===== src/rtl/shift_seq_unit.sv =====
// shift_seq_unit
//   Multi-cycle shift/rotate unit with single-cycle concat and replicate.
//   The shift and rotate engine moves operand a by one bit per clock.
//   Inputs and outputs each use a valid/ready handshake.
//
// Parameters
//   W   operand width (power of two, >= 4)
//   SW  shift-amount width, $clog2(W)+1 (derived)
//
// Ports
//   clk, rst   clock and synchronous active-high reset
//   in_valid   operand/mode/shamt valid
//   in_ready   unit idle and able to accept
//   in_a       primary operand (shifted/rotated)
//   in_b       secondary operand (concat only)
//   in_mode    0 LSL, 1 LSR, 2 ASR, 3 ROL, 4 ROR, 5 CONCAT {b,a}, 6 REPL {a,a}, 7 PASS
//   in_shamt   shift amount
//   out_valid  result valid, held until taken
//   out_ready  consumer accepts result
//   out_data   2*W-bit result
//   out_ovf    sticky flag: a set bit was shifted out (present only with SHIFT_SEQ_OVF_EN)
//
// Build option: define SHIFT_SEQ_OVF_EN to add the out_ovf port and its logic.
module shift_seq_unit #(
  parameter  int unsigned W  = 8,
  localparam int unsigned SW = $clog2(W) + 1
) (
  input  logic            clk,
  input  logic            rst,
  input  logic            in_valid,
  output logic            in_ready,
  input  logic [W-1:0]    in_a,
  input  logic [W-1:0]    in_b,
  input  logic [2:0]      in_mode,
  input  logic [SW-1:0]   in_shamt,
  output logic            out_valid,
  input  logic            out_ready,
  output logic [2*W-1:0]  out_data
`ifdef SHIFT_SEQ_OVF_EN
  ,
  output logic            out_ovf
`endif
);

  typedef enum logic [1:0] {IDLE, SHIFT, DONE} state_t;
  typedef enum logic [2:0] {
    M_LSL, M_LSR, M_ASR, M_ROL, M_ROR, M_CONCAT, M_REPL, M_PASS
  } mode_t;

  state_t        state, state_nxt;
  mode_t         mode_r;
  logic [W-1:0]  work;
  logic [W-1:0]  hi;
  logic [SW-1:0] cnt;
  logic [SW-1:0] n_calc;
  logic          accept;

  assign in_ready  = (state == IDLE);
  assign out_valid = (state == DONE);
  assign out_data  = {hi, work};
  assign accept    = in_valid && in_ready;

  // Step count: shifts saturate at W, rotates wrap modulo W (W is a power of two).
  always_comb begin
    n_calc = '0;
    case (mode_t'(in_mode))
      M_LSL, M_LSR, M_ASR: n_calc = (in_shamt >= SW'(W)) ? SW'(W) : in_shamt;
      M_ROL, M_ROR:        n_calc = in_shamt & SW'(W - 1);
      default:             n_calc = '0;
    endcase
  end

  always_ff @(posedge clk) begin
    if (rst) state <= IDLE;
    else     state <= state_nxt;
  end

  always_comb begin
    state_nxt = state;
    case (state)
      IDLE:    if (accept) state_nxt = (n_calc == '0) ? DONE : SHIFT;
      SHIFT:   if (cnt == SW'(1)) state_nxt = DONE;
      DONE:    if (out_ready) state_nxt = IDLE;
      default: state_nxt = IDLE;
    endcase
  end

  always_ff @(posedge clk) begin
    if (rst) begin
      work   <= '0;
      hi     <= '0;
      cnt    <= '0;
      mode_r <= M_LSL;
    end else begin
      case (state)
        IDLE: begin
          if (accept) begin
            mode_r <= mode_t'(in_mode);
            cnt    <= n_calc;
            work   <= in_a;
            case (mode_t'(in_mode))
              M_CONCAT: hi <= in_b;
              M_REPL:   hi <= in_a;
              default:  hi <= '0;
            endcase
          end
        end
        SHIFT: begin
          cnt <= cnt - SW'(1);
          case (mode_r)
            M_LSL:   work <= {work[W-2:0], 1'b0};
            M_LSR:   work <= {1'b0, work[W-1:1]};
            M_ASR:   work <= {work[W-1], work[W-1:1]};
            M_ROL:   work <= {work[W-2:0], work[W-1]};
            M_ROR:   work <= {work[0], work[W-1:1]};
            default: work <= work;
          endcase
        end
        default: ;
      endcase
    end
  end

`ifdef SHIFT_SEQ_OVF_EN
  logic ovf_r;

  // The bit leaving the word on this step is the MSB for LSL and the LSB for LSR/ASR.
  always_ff @(posedge clk) begin
    if (rst) begin
      ovf_r <= 1'b0;
    end else if (accept) begin
      ovf_r <= 1'b0;
    end else if (state == SHIFT) begin
      case (mode_r)
        M_LSL:        if (work[W-1]) ovf_r <= 1'b1;
        M_LSR, M_ASR: if (work[0])   ovf_r <= 1'b1;
        default: ;
      endcase
    end
  end

  assign out_ovf = ovf_r;
`endif

endmodule


===== config.mk =====
export PLATFORM = ihp-sg13g2
export DESIGN_NAME = shift_seq_unit
export DESIGN_NICKNAME = d
export VERILOG_FILES = /design/src/rtl/shift_seq_unit.sv
export SDC_FILE = /design/constraint.sdc
export NUM_CORES = 1
export LEC_CHECK = 0
export BUFFER_PORTS_ARGS = -buffer_cell sg13g2_buf_2
export CAP_MARGIN = 20
export CORE_MARGIN = 20
export CORE_UTILIZATION = 55
export DETAILED_ROUTE_END_ITERATION = 10
export PLACE_DENSITY = 0.87
export SKIP_LAST_GASP = 1
export SLEW_MARGIN = 5
export SYNTH_ARGS = -nofsm -noshare
export SYNTH_HDL_FRONTEND = slang
export SYNTH_SLANG_ARGS = --single-unit

===== constraint.sdc =====
create_clock -name clk -period 2.92 [get_ports clk]
set_input_delay 0.146 -clock clk [delete_from_list [all_inputs] [get_ports clk]]
set_output_delay 0.146 -clock clk [all_outputs]
set_load 0.05 [all_outputs]

==> run metrics <==
status=completed; max_cap viols=0; worst hold start=rst; nets@finish=298; RSZ-0062 raised after global routing=false; Clk Tree Root Cell=buf_4; post-synthesis area per instance=14.9 um2; H-tree Lvls=2; GR peak layer=Metal2; GP Congestion=0.513; Clock Latency Late Sink=0.20 ns; die width=113 um; sequential area share after synthesis=0.421; Slew @ Worst Pin=0.434 ns; antenna cells=0; share of layout cells above drive strength 1=0.221; Tcrit/Tclk final=0.418; leak pwr=0.102 uW; Crit path depth=4; area grow syn2layout=21.5%; mapped cell area=0.00291 mm2; Tot GR Track Use=0.0656; pre-CTS WS=1.74 ns; fillers=255; Die ar.=0.0127 mm2; Metal4 global-route usage=0; dominant synthesized flop cell=dfrbpq_1; Ports=45; final antenna-violating net count=0; CP Cell Sequence=xor2_1 > o21ai_1 > mux2_2 > o21ai_1; Hold Crit Depth=2; FF+latch area=0.00122 mm2; hpwl dp=4870 um; R2R depth=4; maximum vdd drop=0.00214 V; crit-path max cell delay=0.37 ns; largest area contributor in the netlist=dfrbpq_1; CTS Buffer Depth=2; Yosys top cell area share=0.421; Routed WL=5940 um; Fin. Hold Viols=0; crit end category=flop; flops & latches, synth=25; most used cell, CP=o21ai_1; Worst Clk Skew=0.00929 ns; Worst Path Max Fanout=7; CP Launch Type=flop; RR Startpoint=mode_r[0]; GRT overflow=0; commonest non-fill, non-tap cell in the layout=buf_2; slowest cell on the critical path=o21ai_1; CP delay by family, top=compound AO/OA/AOI/OAI gates; drt pass-1 iters=4; total power=867 uW; first-pass GRT wire length=9350 um; ranking of synthesized cells by area=dfrbpq_1 42%, nand2_1 6.5%, mux2_2 5.5%; Critical path origin=mode_r[0]; # rows=18; core area=0.00493 mm2; CP bufs+invs=0; Final min period=1.22 ns; Post-CTS Resized=0; post-route worst setup slack=1.70 ns; Gate Count Post-Synth=195; highest clock rate=0.820 GHz; TritonCTS buffer count=5; Die Ht=113 um; Hold WS=0.123 ns; Tap Count=0; Initial DRC Count=84; via count=1,527; Metal3 Usage GRT=0.0971; max-fanout violation count=0; CTS Sinks=25; number of setup buffers added after CTS=0; Fin Setup TNS=0 ns; largest net degree at the start of global routing=9; initial antenna violation count=0; clk slew on worst S/H paths=0.05 ns; vias in the first global route=1,548; min-delay worst type=in2reg; detailed-route wire length per cell=21.8 um; Starting Density=0.589; Ys Warns=1; vias per cell=5.61; GR Util Metal2=0.176; Data required, critical path=2.97 ns; Hold Buf Count CTS=0; Multi-input gate area=0.00147 mm2; Pins Over Slew Limit=0; drc violations=0; Worst Path Arrival=1.27 ns; CTS tree=built; PD cells=246 mW/mm2; Distinct cells, synth=28; Setup-failing EPs final=0; PortBufs=44; Slew headroom=0.827; Setup CP Type=reg2reg; commonest cells after routing, fill and taps aside=44 x buf_2, 26 x nand2_1, 25 x dfrbpq_1, 25 x tiehi, 19 x inv_1
final cells by class:
| class | count | area share |
|---|---|---|
| multi-input cells | 143 | 0.416 |
| flip-flops and latches | 25 | 0.347 |
| repair buffers | 54 | 0.134 |
| tie cells | 25 | 0.0514 |
| inverters | 17 | 0.0267 |
| clock buffers | 5 | 0.0206 |
| clock inverters | 3 | 0.00462 |
cells in the mapped netlist, drive strengths merged, types with 4 or more instances:
cell type  instances
a21o               7
a22oi             11
nand2             26
nor2               8
nor3               4
o21ai             16
a21oi             17
buf                9
inv               17
nor2b              4
nand3             11
dfrbpq            25
a221oi             5
nand2b            12
mux2              13
cells by family after synthesis:
logic type      count (synthesis)  synth area share
compound gates                 56             0.200
xor+xnor                        1           0.00499
simple gates                   73             0.215
mux                            13            0.0862
other cells                     1           0.00250
buf+inv                        26            0.0705
flops                          25             0.421
per-layer routing:
layer,part of all wire,routed length [um]
Metal4,0.038,223
Metal3,0.40,2390
Metal5,0,0
Metal2,0.56,3330
metrics by stage:
stage	instance area (um2)	util	std cells
6_report	3530	0.716	272
5_1_grt	3530	0.716	272
4_1_cts	3530	0.716	272
3_5_place_dp	3440	0.698	264
3_3_place_gp	3440	0.698	264
2_1_floorplan	3080	-	219
worst paths after layout:
path / slack (ns) / to
worst max-delay path: 1.70 / work[4]
worst min register to register: 0.30 / hi[4]
worst min-delay path: 0.12 / hi[4]
worst max register to register: 1.70 / work[4]
state kept, by name, indices dropped and copies added (netlist names):
signal / count
mode_r: 3
cnt: 4
hi: 8
state: 2
work: 8
power breakdown:
part,internal (uW),switching (uW),total [uW]
Sequential,502,18.6,520
Combinational,84.0,120,204
Clock,66.5,76.7,143
No activity file was read; power rests on OpenSTA's default activity.
